$ cat src/rtl/lfsr_stream_encryptor.sv
// Pads a 41-byte plaintext stream into a 64-byte frame and XORs each byte with a running 8-bit LFSR.
// Latency: 1 cycle from input accept to out_valid; stalls hold the output register and freeze the LFSR.
module lfsr_stream_encryptor #(
  parameter int          MSG_LEN   = 41,
  parameter int          FRAME_LEN = 64,
  parameter logic [7:0]  PAD_CHAR  = 8'h20
) (
  input  logic       CLK,
  input  logic       rst_n,
  input  logic       start,
  input  logic [5:0] cfg_pre_len,
  input  logic [7:0] cfg_taps,
  input  logic [7:0] cfg_seed,
  input  logic [7:0] in_data,
  input  logic       in_valid,
  output logic       in_ready,
  output logic [7:0] out_data,
  output logic       out_valid,
  input  logic       out_ready,
  output logic [5:0] out_index,
  output logic       busy,
  output logic       done,
  output logic       err
);

  typedef enum logic [2:0] {
    S_IDLE,
    S_PRE,
    S_MSG,
    S_POST,
    S_DONE
  } state_t;

  localparam logic [5:0] MAX_PRE  = 6'(FRAME_LEN - MSG_LEN);
  localparam logic [5:0] LAST_POS = 6'(FRAME_LEN - 1);
  localparam logic [5:0] LAST_MSG = 6'(MSG_LEN - 1);

  state_t     state_q, state_d;
  logic [7:0] lfsr_q, lfsr_d;
  logic [7:0] taps_q, taps_d;
  logic [5:0] pre_len_q, pre_len_d;
  logic [5:0] pos_q, pos_d;
  logic [5:0] msg_cnt_q, msg_cnt_d;
  logic [7:0] out_dat_q, out_dat_d;
  logic [5:0] out_idx_q, out_idx_d;
  logic       out_vld_q, out_vld_d;
  logic       err_q, err_d;

  logic       slot_free;
  logic       load;
  logic [7:0] src;
  logic       in_rdy;

  // The output register can take a new byte when empty or being drained this cycle.
  assign slot_free = !out_vld_q || out_ready;

  always_comb begin
    state_d   = state_q;
    lfsr_d    = lfsr_q;
    taps_d    = taps_q;
    pre_len_d = pre_len_q;
    pos_d     = pos_q;
    msg_cnt_d = msg_cnt_q;
    out_dat_d = out_dat_q;
    out_idx_d = out_idx_q;
    out_vld_d = out_vld_q && !out_ready;
    err_d     = err_q;
    load      = 1'b0;
    src       = PAD_CHAR;
    in_rdy    = 1'b0;

    case (state_q)
      S_IDLE, S_DONE: begin
        if (start) begin
          taps_d    = cfg_taps;
          pre_len_d = cfg_pre_len;
          lfsr_d    = cfg_seed;
          pos_d     = 6'd0;
          msg_cnt_d = 6'd0;
          err_d     = 1'b0;
          if (cfg_pre_len > MAX_PRE) begin
            state_d = S_DONE;
            err_d   = 1'b1;
          end else if (cfg_pre_len == 6'd0) begin
            state_d = S_MSG;
          end else begin
            state_d = S_PRE;
          end
        end
      end
      S_PRE: begin
        if (slot_free) begin
          load = 1'b1;
          if (pos_q == 6'(pre_len_q - 6'd1)) state_d = S_MSG;
        end
      end
      S_MSG: begin
        in_rdy = slot_free;
        if (in_valid && slot_free) begin
          load      = 1'b1;
          src       = in_data;
          msg_cnt_d = msg_cnt_q + 6'd1;
          if (msg_cnt_q == LAST_MSG) begin
            // A maximal preamble leaves no room for postamble padding.
            state_d = (pos_q == LAST_POS) ? S_DONE : S_POST;
          end
        end
      end
      S_POST: begin
        if (slot_free) begin
          load = 1'b1;
          if (pos_q == LAST_POS) state_d = S_DONE;
        end
      end
      default: state_d = S_IDLE;
    endcase

    if (load) begin
      out_dat_d = src ^ lfsr_q;
      out_idx_d = pos_q;
      out_vld_d = 1'b1;
      lfsr_d    = {lfsr_q[6:0], ^(lfsr_q & taps_q)};
      pos_d     = pos_q + 6'd1;
    end
  end

  always_ff @(posedge CLK or negedge rst_n) begin
    if (!rst_n) begin
      state_q   <= S_IDLE;
      lfsr_q    <= 8'd0;
      taps_q    <= 8'd0;
      pre_len_q <= 6'd0;
      pos_q     <= 6'd0;
      msg_cnt_q <= 6'd0;
      out_dat_q <= 8'd0;
      out_idx_q <= 6'd0;
      out_vld_q <= 1'b0;
      err_q     <= 1'b0;
    end else begin
      state_q   <= state_d;
      lfsr_q    <= lfsr_d;
      taps_q    <= taps_d;
      pre_len_q <= pre_len_d;
      pos_q     <= pos_d;
      msg_cnt_q <= msg_cnt_d;
      out_dat_q <= out_dat_d;
      out_idx_q <= out_idx_d;
      out_vld_q <= out_vld_d;
      err_q     <= err_d;
    end
  end

  assign in_ready  = in_rdy;
  assign out_data  = out_dat_q;
  assign out_index = out_idx_q;
  assign out_valid = out_vld_q;
  assign busy      = (state_q == S_PRE) || (state_q == S_MSG) || (state_q == S_POST);
  // done stays masked until the final byte has left the output register.
  assign done      = (state_q == S_DONE) && !out_vld_q;
  assign err       = err_q;

endmodule
$ cat config.mk
export PLATFORM = asap7
export DESIGN_NAME = lfsr_stream_encryptor
export DESIGN_NICKNAME = d
export VERILOG_FILES = /design/src/rtl/lfsr_stream_encryptor.sv
export SDC_FILE = /design/constraint.sdc
export NUM_CORES = 1
export LEC_CHECK = 0
export BUFFER_PORTS_ARGS = -buffer_cell BUFx2_ASAP7_75t_R
export CORE_MARGIN = 1.2
export CORE_UTILIZATION = 55
export CORNER = BC
export DETAILED_ROUTE_END_ITERATION = 10
export PLACE_DENSITY = 0.79
export SYNTH_ARGS = -nofsm -noshare
export SYNTH_HDL_FRONTEND = slang
export SYNTH_SLANG_ARGS = --single-unit
$ cat constraint.sdc
# times in ps, capacitances in fF
create_clock -name CLK -period 360 [get_ports CLK]
set_input_delay 108 -clock CLK [delete_from_list [all_inputs] [get_ports CLK]]
set_output_delay 108 -clock CLK [all_outputs]
set_load 1 [all_outputs]
$ cat asap7_excerpts/config.mk
# Some lines of asap7/config.mk
# The design's config.mk overrides what is set with ?=.
export DONT_USE_CELLS          = *x1p*_ASAP7* *xp*_ASAP7*
export DONT_USE_CELLS          += SDF* ICG*
export IO_PLACER_H             ?= M4
export IO_PLACER_V             ?= M5
export PLACE_DENSITY ?= 0.60
export MIN_ROUTING_LAYER       ?= M2
export MIN_CLK_ROUTING_LAYER   ?= M4
export MAX_ROUTING_LAYER       ?= M7
$ cat asap7_excerpts/tech.lef
# Some lines of asap7/lef/asap7_tech_1x_201209.lef
LAYER M2
  TYPE ROUTING ;
  DIRECTION HORIZONTAL ;
  WIDTH 0.018 ;
  PITCH 0.045 0.036 ;
END M2
LAYER M3
  TYPE ROUTING ;
  DIRECTION VERTICAL ;
  PITCH 0.036 ;
  WIDTH 0.018 ;
END M3
LAYER M4
  TYPE ROUTING ;
  DIRECTION HORIZONTAL ;
  PITCH 0.048 ;
  WIDTH 0.024 ;
END M4
LAYER M5
  TYPE ROUTING ;
  DIRECTION VERTICAL ;
  PITCH 0.048 ;
  WIDTH 0.024 ;
END M5
LAYER M6
  TYPE ROUTING ;
  DIRECTION HORIZONTAL ;
  PITCH 0.064 ;
  WIDTH 0.032 ;
END M6
LAYER M7
  TYPE ROUTING ;
  DIRECTION VERTICAL ;
  PITCH 0.064 ;
  WIDTH 0.032 ;
  TYPE ROUTING ;
  DIRECTION VERTICAL ;
END M7
# Some lines of asap7/lef/asap7sc7p5t_28_R_1x_220121a.lef
SITE asap7sc7p5t
  CLASS CORE ;
  SIZE 0.054 BY 0.270 ;
END asap7sc7p5t
$ cat asap7_excerpts/setRC.tcl
# Some lines of asap7/setRC.tcl
# kohm/um and fF/um, for estimates until the routed wires are extracted.
set_layer_rc -layer M2 -resistance 4.62311E-02 -capacitance 1.84542E-01
set_layer_rc -layer M3 -resistance 3.63251E-02 -capacitance 1.53955E-01
set_layer_rc -layer M4 -resistance 2.03083E-02 -capacitance 1.89434E-01
set_layer_rc -layer M5 -resistance 1.93005E-02 -capacitance 1.71593E-01
set_layer_rc -layer M6 -resistance 1.18619E-02 -capacitance 1.76146E-01
set_layer_rc -layer M7 -resistance 1.25311E-02 -capacitance 1.47030E-01
set_wire_rc -signal -resistance 3.23151E-02 -capacitance 1.73323E-01
set_wire_rc -clock -resistance 5.13971E-02 -capacitance 1.44549E-01
$ cat asap7_excerpts/cells.lib
/* Excerpt of the cell library that the flow read, with its values unchanged. It holds, for a
   selection of cell families, the type with the most instances after synthesis of the first run.
   Some cells of the worst setup path after synthesis of the first run are included. Delay tables
   are given for some arcs of that path, cut to the rows and columns near its slews and loads. Of an
   arc's conditions, only those that set its delay on the path are kept. All files have the units
   and conditions of the first. Other cells, attributes and tables are omitted. */
/* asap7/lib/NLDM/asap7sc7p5t_AO_RVT_FF_nldm_211120.lib.gz */
library (asap7sc7p5t_AO_RVT_FF_nldm_211120) {
  delay_model : table_lookup;
  capacitive_load_unit (1,ff);
  leakage_power_unit : "1pW";
  time_unit : "1ps";
  voltage_unit : "1V";
  input_threshold_pct_fall : 50;
  input_threshold_pct_rise : 50;
  nom_temperature : 0;
  nom_voltage : 0.77;
  output_threshold_pct_fall : 50;
  output_threshold_pct_rise : 50;
  slew_lower_threshold_pct_fall : 10;
  slew_lower_threshold_pct_rise : 10;
  slew_upper_threshold_pct_fall : 90;
  slew_upper_threshold_pct_rise : 90;
  operating_conditions (PVT_0P77V_0C) {
    process : 1;
    temperature : 0;
    voltage : 0.77;
  }
  lu_table_template (delay_template_7x7_x1) {
    variable_1 : input_net_transition;
    variable_2 : total_output_net_capacitance;
  }
  cell (AO21x1_ASAP7_75t_R) {
    area : 0.08748;
    leakage_power () {
      value : 82.0151;
    }
    pin (Y) {
      direction : output;
      function : "(A1 * A2) + (B)";
      timing () {
        related_pin : "B";
        timing_sense : positive_unate;
        timing_type : combinational;
        when : "(!A1 * A2)";
        cell_rise (delay_template_7x7_x1) {
          index_1 ("20, 40, 80");
          index_2 ("2.88, 5.76");
          values ( \
            "20.0729, 27.7224", \
            "22.9151, 30.5959", \
            "26.5879, 34.2678" \
          );
        }
      }
    }
    pin (A1) {
      direction : input;
      capacitance : 0.620008;
      rise_capacitance : 0.620008;
      fall_capacitance : 0.611597;
    }
    pin (A2) {
      direction : input;
      capacitance : 0.634173;
      rise_capacitance : 0.634173;
      fall_capacitance : 0.634001;
    }
    pin (B) {
      direction : input;
      capacitance : 0.634463;
      rise_capacitance : 0.626818;
      fall_capacitance : 0.634463;
    }
  }
}
/* asap7/lib/NLDM/asap7sc7p5t_INVBUF_RVT_FF_nldm_220122.lib.gz */
library (asap7sc7p5t_INVBUF_RVT_FF_nldm_211120) {
  lu_table_template (delay_template_7x7_x1) {
    variable_1 : input_net_transition;
    variable_2 : total_output_net_capacitance;
  }
  cell (BUFx3_ASAP7_75t_R) {
    area : 0.08748;
    pin (Y) {
      direction : output;
      function : "A";
      timing () {
        related_pin : "A";
        timing_sense : positive_unate;
        timing_type : combinational;
        cell_rise (delay_template_7x7_x1) {
          index_1 ("20, 40");
          index_2 ("5.76, 11.52");
          values ( \
            "20.3944, 25.6585", \
            "24.0605, 29.4169" \
          );
        }
      }
    }
    pin (A) {
      direction : input;
      capacitance : 0.693513;
      rise_capacitance : 0.693366;
      fall_capacitance : 0.693513;
    }
  }
  cell (INVx1_ASAP7_75t_R) {
    area : 0.04374;
    leakage_power () {
      value : 32.6162;
    }
    pin (Y) {
      direction : output;
      function : "!A";
    }
    pin (A) {
      direction : input;
      capacitance : 0.683716;
      rise_capacitance : 0.683678;
      fall_capacitance : 0.683716;
    }
  }
}
/* asap7/lib/NLDM/asap7sc7p5t_OA_RVT_FF_nldm_211120.lib.gz */
library (asap7sc7p5t_OA_RVT_FF_nldm_211120) {
  lu_table_template (delay_template_7x7_x1) {
    variable_1 : input_net_transition;
    variable_2 : total_output_net_capacitance;
  }
  cell (OA21x2_ASAP7_75t_R) {
    area : 0.10206;
    pin (Y) {
      direction : output;
      function : "(A1 * B) + (A2 * B)";
      timing () {
        related_pin : "A2";
        timing_sense : positive_unate;
        timing_type : combinational;
        cell_rise (delay_template_7x7_x1) {
          index_1 ("10, 20");
          index_2 ("1.44, 2.88");
          values ( \
            "16.5926, 19.1316", \
            "19.3188, 21.8512" \
          );
        }
      }
    }
    pin (A1) {
      direction : input;
      capacitance : 0.618357;
      rise_capacitance : 0.61012;
      fall_capacitance : 0.618357;
    }
    pin (A2) {
      direction : input;
      capacitance : 0.64849;
      rise_capacitance : 0.64849;
      fall_capacitance : 0.648421;
    }
    pin (B) {
      direction : input;
      capacitance : 0.636321;
      rise_capacitance : 0.636321;
      fall_capacitance : 0.629252;
    }
  }
}
/* asap7/lib/NLDM/asap7sc7p5t_SIMPLE_RVT_FF_nldm_211120.lib.gz */
library (asap7sc7p5t_SIMPLE_RVT_FF_nldm_250407) {
  lu_table_template (delay_template_7x7) {
    variable_1 : input_net_transition;
    variable_2 : total_output_net_capacitance;
  }
  cell (AND2x2_ASAP7_75t_R) {
    area : 0.08748;
    cell_leakage_power : 91.3895;
    leakage_power () {
      value : 91.3895;
    }
    pin (Y) {
      direction : output;
      function : "(A * B)";
    }
    pin (A) {
      direction : input;
      capacitance : 0.565527;
      rise_capacitance : 0.565527;
      fall_capacitance : 0.554236;
    }
    pin (B) {
      direction : input;
      capacitance : 0.577011;
      rise_capacitance : 0.576139;
      fall_capacitance : 0.577011;
    }
  }
  cell (AND5x2_ASAP7_75t_R) {
    area : 0.2916;
    pin (Y) {
      direction : output;
      function : "(A * B * C * D * E)";
      timing () {
        related_pin : "E";
        timing_sense : positive_unate;
        timing_type : combinational;
        cell_rise (delay_template_7x7) {
          index_1 ("5, 10, 20");
          index_2 ("5.76, 11.52");
          values ( \
            "35.9003, 44.987", \
            "36.7176, 45.8078", \
            "37.9501, 47.04" \
          );
        }
      }
    }
    pin (A) {
      direction : input;
      capacitance : 1.08663;
      rise_capacitance : 1.08328;
      fall_capacitance : 1.08663;
    }
    pin (B) {
      direction : input;
      capacitance : 1.0386;
      rise_capacitance : 1.0386;
      fall_capacitance : 1.00759;
    }
    pin (C) {
      direction : input;
      capacitance : 1.07039;
      rise_capacitance : 1.07039;
      fall_capacitance : 1.03911;
    }
    pin (D) {
      direction : input;
      capacitance : 1.03709;
      rise_capacitance : 1.03709;
      fall_capacitance : 1.00225;
    }
    pin (E) {
      direction : input;
      capacitance : 1.02537;
      rise_capacitance : 1.02537;
      fall_capacitance : 0.990492;
    }
  }
  cell (NOR2x1_ASAP7_75t_R) {
    area : 0.08748;
    cell_leakage_power : 45.8729;
    leakage_power () {
      value : 45.8729;
    }
    pin (Y) {
      direction : output;
      function : "(!A * !B)";
    }
    pin (A) {
      direction : input;
      capacitance : 1.08944;
      rise_capacitance : 1.05275;
      fall_capacitance : 1.08944;
    }
    pin (B) {
      direction : input;
      capacitance : 1.10419;
      rise_capacitance : 1.10419;
      fall_capacitance : 1.10223;
    }
  }
  cell (OR2x2_ASAP7_75t_R) {
    area : 0.08748;
    pin (Y) {
      direction : output;
      function : "(A) + (B)";
      timing () {
        related_pin : "B";
        timing_sense : positive_unate;
        timing_type : combinational;
        cell_rise (delay_template_7x7) {
          index_1 ("5, 10");
          index_2 ("1.44, 2.88, 5.76");
          values ( \
            "13.5232, 15.8733, 20.0137", \
            "15.043, 17.3886, 21.5341" \
          );
        }
      }
    }
    pin (A) {
      direction : input;
      capacitance : 0.574119;
      rise_capacitance : 0.561511;
      fall_capacitance : 0.574119;
    }
    pin (B) {
      direction : input;
      capacitance : 0.572042;
      rise_capacitance : 0.572042;
      fall_capacitance : 0.571471;
    }
  }
}
/* asap7/lib/NLDM/asap7sc7p5t_SEQ_RVT_FF_nldm_220123.lib */
library (asap7sc7p5t_SEQ_RVT_FF_nldm_220123) {
  cell (DFFASRHQNx1_ASAP7_75t_R) {
    area : 0.37908;
    leakage_power () {
      value : 190.671;
    }
    pin (QN) {
      direction : output;
      function : "IQN";
    }
    pin (CLK) {
      direction : input;
      capacitance : 0.503152;
      rise_capacitance : 0.503152;
      fall_capacitance : 0.502958;
    }
    pin (D) {
      direction : input;
      capacitance : 0.623429;
      rise_capacitance : 0.623429;
      fall_capacitance : 0.620511;
    }
    pin (RESETN) {
      direction : input;
      capacitance : 0.802909;
      rise_capacitance : 0.802909;
      fall_capacitance : 0.800303;
    }
    pin (SETN) {
      direction : input;
      capacitance : 1.16446;
      rise_capacitance : 1.16211;
      fall_capacitance : 1.16446;
    }
    ff (IQN,IQNN) {
      clear : "!SETN";
      clocked_on : "CLK";
      next_state : "!D";
      preset : "!RESETN";
    }
  }
}
# Cells and area after synthesis of the first run, for the excerpt's cell types
# synth_cells_by_type
cell	count	area_um2
DFFASRHQNx1	53	20.091
INVx1	37	1.618
AO21x1	36	3.149
AND2x2	20	1.750
NOR2x1	19	1.662
OA21x2	9	0.919
OR2x2	7	0.612
BUFx3	3	0.262
AND5x2	1	0.292
types not in the excerpt (24)	117	13.122
total	302	43.478

# Cell delays on the worst setup path before layout of the first run
# No wires, ideal clock.
# synth_path_start
path_type	input -> register
port_arrival_ps	108.0
# synth_arcs
cell	arc	edges	input_slew_ps	output_load_fF	arc_delay_ps	out_arrival_ps
OR2x2	B->Y	rise->rise	0.0	1.33	11.8	119.8
BUFx6f	A->Y	rise->rise	7.9	5.17	13.4	133.3
AND5x2	E->Y	rise->rise	8.5	6.90	38.3	171.5
AO21x1	B->Y	rise->rise	28.3	3.62	23.2	194.8
BUFx3	A->Y	rise->rise	24.3	7.34	22.6	217.4
BUFx6f	A->Y	rise->rise	18.1	9.18	18.2	235.6
OA21x2	A2->Y	rise->rise	12.8	0.62	15.9	251.5
# synth_capture
t_arrival_ps	251.5
required_ps	345.3
slack_ps	93.8

==> results of run 1 <==
[flip-flops by register name, indices dropped and copies added (netlist names)]
signal	flops
msg_cnt_q	6
pre_len_q	6
state_q	3
err	1
lfsr_q	8
pos_q	6
out_valid	1
out_index	6
taps_q	8
out_data	8
[routing by layer]
layer	part of all wire (%)	wire length [um]	vias to the layer above	GRT usage [%]
M5	3.7	30	0	2.33
M3	48	389	185	15.6
M7	0	0	-	0
M6	0	0	0	0
M4	10	84	34	2.60
M2	38	307	1679	19.5
M1	-	-	1171	-
[through the flow]
step,setup slack [ps],cell area (um2)
after floorplan,93.8,45.8
after CTS,60.4,51.6
final,60.4,51.6
after global placement,67.3,50.9
after detailed placement,67.1,50.9
after global routing,53.7,51.6
[power by group through the flow]
stage	clock network, mW	registers, mW	logic (mW)
6_report	0.108	0.475	0.753
5_1_grt	0.115	0.484	0.791
4_1_cts	0.110	0.475	0.754
3_5_place_dp	0	0.482	0.752
3_3_place_gp	0	0.481	0.746
2_1_floorplan	0	0.461	0.666
[layout make-up]
cell class | count | area (um2) | area share (%)
Multi-Input combinational cell | 199 | 20.7 | 40.1
Sequential cell | 53 | 20.1 | 38.9
Timing Repair Buffer | 58 | 4.36 | 8.45
Tie cell | 53 | 2.32 | 4.49
Tap cell | 64 | 1.87 | 3.62
Inverter | 37 | 1.62 | 3.14
Clock buffer | 6 | 0.598 | 1.16
Clock inverter | 1 | 0.0729 | 0.141
[kinds of logic (layout without fill, tap and decap cells)]
group	after synthesis	in the layout
other	1	53
XOR/XNOR	16	16
AND/OR/NAND/NOR	96	96
flip-flops	53	53
buffers and inverters	49	102
AO/OA/AOI/OAI	87	87
[path summary, 6_finish.rpt]
path	from	endpoint	cells past startpoint
setup / recovery	state_q[1]	in_ready	4
hold / removal	out_index[1]	out_index[1]	1
setup reg to reg	state_q[1]	out_data[5]	6
hold reg to reg	out_index[1]	out_index[1]	1
max in group asynchronous	rst_n	pre_len_q[4]	1
min in group asynchronous	rst_n	err	1
[layout by cell type (no fill, tap or decap), drive strengths merged, types with 2 or more instances in the layout]
cell type  Yosys  layout
AND2          21      21
AND3           9       9
AND4           4       4
AND5           2       2
AO21          36      36
AO221          2       2
AO32           9       9
AOI21         19      19
BUF           12      64
DFFASRHQN     53      53
INV           37      38
NAND2         17      17
NOR2          20      20
OA21           9       9
OA211          8       8
OAI21          2       2
OR2            7       7
OR3           11      11
OR4            2       2
TIEHI          1      53
XNOR2         15      15
==> metrics, run 1 <==
run status=complete, no violations; setup repair after global routing missed its margin=no; total number of H-tree levels=2; tightest slew margin relative to the limit=a little under two fifths; largest driver fanout on the critical path=6; Startpoint Class=flop; count of placed standard cells in the final layout, fillers left out=roughly 470; ant diodes=0; kind of capture point of the worst setup path=output port; Worst Skew=between 4 and 5 ps; area grow syn2layout=18.6%; cells resized by post-CTS repair=0; gate count after technology mapping=about 300; share of the clock period used by the worst path after layout=between 80% and 90%; sink count of the clock tree=53; number of library cell types mapped by synthesis=33; most frequent cells after synthesis=53 x DFFASRHQNx1_ASAP7_75t_R, 37 x INVx1_ASAP7_75t_R, 36 x AO21x1_ASAP7_75t_R; number of hold-slack violations in the final timing report=0; dominant combinational cell family by area after synthesis=compound AO/OA/AOI/OAI gates; Post-Place Cells=approximately 460; compound-gate portion of the synthesized area=20.9%; number of endpoints failing setup at the final stage=0; global route overflow=0; vias in the first global route=between 2,000 and 3,000; register clock-pin slew on the reported worst setup and hold paths=34 ps; Core Rows=32; DRC violation count after routing=0; Vias per Instance=6.52; proportion of synthesized flip-flops having asynchronous set or reset=100%; buffers plus inverters on the worst setup path=2; adder and majority cell fraction of the synthesized area=0%; pins over their slew limit=0; worst path required time=about 250 ps; Flop pwr share=a little over a third; first-pass GRT wire length=approximately 1.3 mm; library cell occupying the most area in the post-synthesis netlist=DFFASRHQNx1_ASAP7_75t_R; total leakage power=~25 nW; cell breakdown of the critical path=INVx1, AND3x1, AND2x2, BUFx2; Antenna Violating Nets Remaining=0; Core Box Area=roughly 76 um2; Psw=between 0.5 and 0.6 mW; slowest stage cell, crit path=DFFASRHQNx1_ASAP7_75t_R; total design power=approximately 1.3 mW; area of the die=127 um2; cts-stage hold buffer count=0; setup repair bufs after CTS=0; Synth Cell Area=43.5 um2; final WL=slightly above 800 um; clock tree from TritonCTS=done; First-pass DRT Iterations=4; flop-to-flop setup slack=roughly 120 ps; fillers=around 430; clock period minus worst slack=roughly 300 ps; post-synth top area share=between 40 and 50%; maximum ir drop on the vdd rail=6.21 mV; cell internal pwr=around 0.8 mW; root buf cell=BUFx2_ASAP7_75t_R; insertion delay of the later-clocked pin in the worst-skew pair=~43 ps; clock buffer count from CTS=5; Crit path largest cell delay=between 60 and 70 ps; most instantiated library cell after synthesis=DFFASRHQNx1_ASAP7_75t_R; path class of the lowest-slack min-delay path=flop to flop; flip-flop and latch count after synthesis=53; power density relative to cell area=25,900 mW/mm2; detailed placer's ending HPWL=about 620 um; mean area per synthesized cell=0.144 um2; Synth warnings=1; Setup CP Type=flop to output port; share of final-layout standard cells stronger than drive strength 1=between 30% and 40%; DR vias=about 3,100; Global Route Usage Sum=slightly above 8%; post-synthesis share of cell area spent on and, or, nand and nor gates=about a fifth; Worst-Margin Slew=approximately 200 ps; Max Buffers Root-to-Sink=2; nets=around 440; effective utilization at floorplan=57.2%; placer congestion estimate=0.600; I/O Buffers=53; DR iter-0 viols=~100; switching fraction of total power=38.3%; routed length per placed instance=~1.7 um; Area contributors post-synth=DFFASRHQNx1_ASAP7_75t_R 46%, AO21x1_ASAP7_75t_R 7.2%, XNOR2x2_ASAP7_75t_R 5.2%; sequential share of the synthesized area=46.2%; combinational group share of total power=56.3%; clock share of power=between 8 and 9%; y dimension of the die=around 11 um; I/O pin cnt=54; CP arrival=approximately 190 ps; Worst Hold Slack=40.9 ps; achievable frequency=3.34 GHz; setup TNS after final layout=0 ps; largest net degree at the start of global routing=54; post-synthesis xor/xnor area fraction=about 5.9%; final core area utilization=67.8%; Crit path max-delay family=flip-flops; Horiz. Die Dim=between 10 and 15 um; max-capacitance violation count=0; predominant post-synthesis flop cell=DFFASRHQNx1_ASAP7_75t_R
(Power assumes the default switching activity.)
==> inputs of run 2 (changes only) <==
--- a/config.mk
+++ b/config.mk
@@ -7,10 +7,10 @@
 export LEC_CHECK = 0
 export BUFFER_PORTS_ARGS = -buffer_cell BUFx2_ASAP7_75t_R
 export CORE_MARGIN = 1.2
-export CORE_UTILIZATION = 55
+export CORE_UTILIZATION = 52
 export CORNER = BC
 export DETAILED_ROUTE_END_ITERATION = 10
-export PLACE_DENSITY = 0.79
+export PLACE_DENSITY = 0.78
 export SYNTH_ARGS = -nofsm -noshare
 export SYNTH_HDL_FRONTEND = slang
 export SYNTH_SLANG_ARGS = --single-unit
==> constraint.sdc (replaced) <==
# times in ps, capacitances in fF
create_clock -name CLK -period 252 [get_ports CLK]
set_input_delay 75.6 -clock CLK [delete_from_list [all_inputs] [get_ports CLK]]
set_output_delay 75.6 -clock CLK [all_outputs]
set_load 1 [all_outputs]
==> metrics, run 2 (same netlist as run 1, synthesis figures left out) <==
run status=complete, no violations; Crit path largest cell delay=about 54 ps; routed length per placed instance=1.71 um; setup TNS after final layout=0 ps; Worst-Margin Slew=roughly 70 ps; switching fraction of total power=38.3%; First-pass DRT Iterations=4; placer congestion estimate=between 0.5 and 0.6; I/O pin cnt=between 50 and 60; power density relative to cell area=about 37,000 mW/mm2; cell internal pwr=between 1 and 1.5 mW; global route overflow=0; combinational group share of total power=58.4%; Vias per Instance=6.52; clock period minus worst slack=between 200 and 250 ps; area grow syn2layout=21.5%; M2 wire length=between 300 and 400 um; Antenna Violating Nets Remaining=0; clock tree from TritonCTS=done; vias in the first global route=just under 3,000; largest net degree at the start of global routing=35; sink count of the clock tree=53; Global Route Usage Sum=~7.9%; maximum ir drop on the vdd rail=around 8.0 mV; Horiz. Die Dim=around 12 um; ant diodes=0; total number of H-tree levels=2; share of final-layout standard cells stronger than drive strength 1=between 30% and 40%; insertion delay of the later-clocked pin in the worst-skew pair=42 ps; Psw=0.750 mW; tightest slew margin relative to the limit=approximately four fifths; number of hold-slack violations in the final timing report=0; slowest stage cell, crit path=DFFASRHQNx1_ASAP7_75t_R; detailed placer's ending HPWL=~650 um; Post-Place Cells=approximately 480; Worst Skew=~4 ps; total leakage power=25.7 nW; share of the clock period used by the worst path after layout=between 90% and 100%; total design power=1.96 mW; dpl ws=about 9 ps; final WL=832 um; nets=~450; Flop pwr share=around 34%; effective utilization at floorplan=between 50% and 60%; DR iter-0 viols=123; Worst Hold Slack=roughly 35 ps; area of the die=around 130 um2; most frequent cells in the layout=59 x BUFx2_ASAP7_75t_R, 53 x DFFASRHQNx1_ASAP7_75t_R, 53 x TIEHIx1_ASAP7_75t_R; Setup CP Type=flop to output port; clock buffer count from CTS=5; pins over their slew limit=0; Core Rows=33; number of endpoints failing setup at the final stage=0; post-layout worst setup margin=~6.2 ps; most frequent standard cell in the layout excluding fill and tap cells=BUFx2_ASAP7_75t_R; kind of capture point of the worst setup path=output port; M4 WL post-DR=between 80 and 90 um; cts-stage hold buffer count=0; I/O Buffers=between 50 and 60; largest driver fanout on the critical path=4; cell breakdown of the critical path=INVx2, AND3x1, AND2x2, BUFx2; Max Buffers Root-to-Sink=2; Core Box Area=between 80 and 90 um2; Crit path max-delay family=flip-flops; buffers plus inverters on the worst setup path=2; y dimension of the die=11.5 um; achievable frequency=around 4.1 GHz; first-pass GRT wire length=roughly 1.4 mm; worst path required time=approximately 180 ps; max-capacitance violation count=0; DR vias=around 3,200; clock share of power=~7.8%; count of placed standard cells in the final layout, fillers left out=roughly 500; DRC violation count after routing=0; routed length on M3=between 300 and 400 um; register clock-pin slew on the reported worst setup and hold paths=around 34 ps; Startpoint Class=flop; CP arrival=approximately 170 ps; path class of the lowest-slack min-delay path=input pin to async pin; root buf cell=BUFx2_ASAP7_75t_R
## run 2: cell types whose count changed in the layout (fill, tap and decap cells not counted)
cell / previous run / this run
BUFx12_ASAP7_75t_R: 1 / 0
INVx1_ASAP7_75t_R: 37 / 36
BUFx3_ASAP7_75t_R: 4 / 14
BUFx6f_ASAP7_75t_R: 1 / 3
BUFx8_ASAP7_75t_R: 0 / 1
BUFx2_ASAP7_75t_R: 58 / 59
INVx2_ASAP7_75t_R: 0 / 1
## run 2: final timing paths
| kind | start | endpoint | slack, ps | depth (start not counted) |
|---|---|---|---|---|
| max | state_q[1] | in_ready | 6 | 4 |
| min | rst_n | state_q[2] | 35 | 1 |
| max reg2reg | state_q[0] | out_data[5] | 38 | 8 |
| min reg2reg | out_index[0] | out_index[0] | 40 | 1 |
| max in group asynchronous | rst_n | lfsr_q[3] | 161 | 2 |
| min in group CLK | out_index[0] | out_index[0] | 40 | 1 |
## run 2: repair_timing
action / in CTS / in global routing
resized for setup: 1 / 0
pin swaps: 0 / 0
setup endpoints to repair: 1 / 1
setup buffers: 0 / 3
endpoints found under the hold margin: 0 / 0
## run 2: layer usage
layer	vias up	GRT usage, %	share of wire, %
M6	0	0	0
M4	36	2.26	10
M2	1721	19.0	38
M5	0	3.04	4.7
M7	-	0	0
M1	1196	-	-
M3	215	14.4	47
## run 2: final cells by class
type	instances	area, um2
fill	447	28.0
timing repair buffer	70	5.53
clock inverter	1	0.0729
multi-input combinational	199	20.7
sequential	53	20.1
inverter	37	1.63
tie	53	2.32
clock buffer	7	0.612
tap	66	1.92
## run 2: stage by stage
| stage | util (%) | cell area, um2 |
|---|---|---|
| final | 65.4 | 52.8 |
| after global routing | 65.4 | 52.8 |
| after CTS | 65.0 | 52.6 |
| after detailed placement | 64.2 | 51.9 |
| after global placement | 64.2 | 51.9 |
| after floorplan | - | 45.8 |
## run 2: power by group through the flow
stage	clock network (mW)	logic, mW	registers [mW]
2_1_floorplan	0	0.951	0.659
3_3_place_gp	0	1.11	0.676
3_5_place_dp	0	1.12	0.679
4_1_cts	0.154	1.13	0.669
5_1_grt	0.160	1.20	0.674
6_report	0.153	1.14	0.662
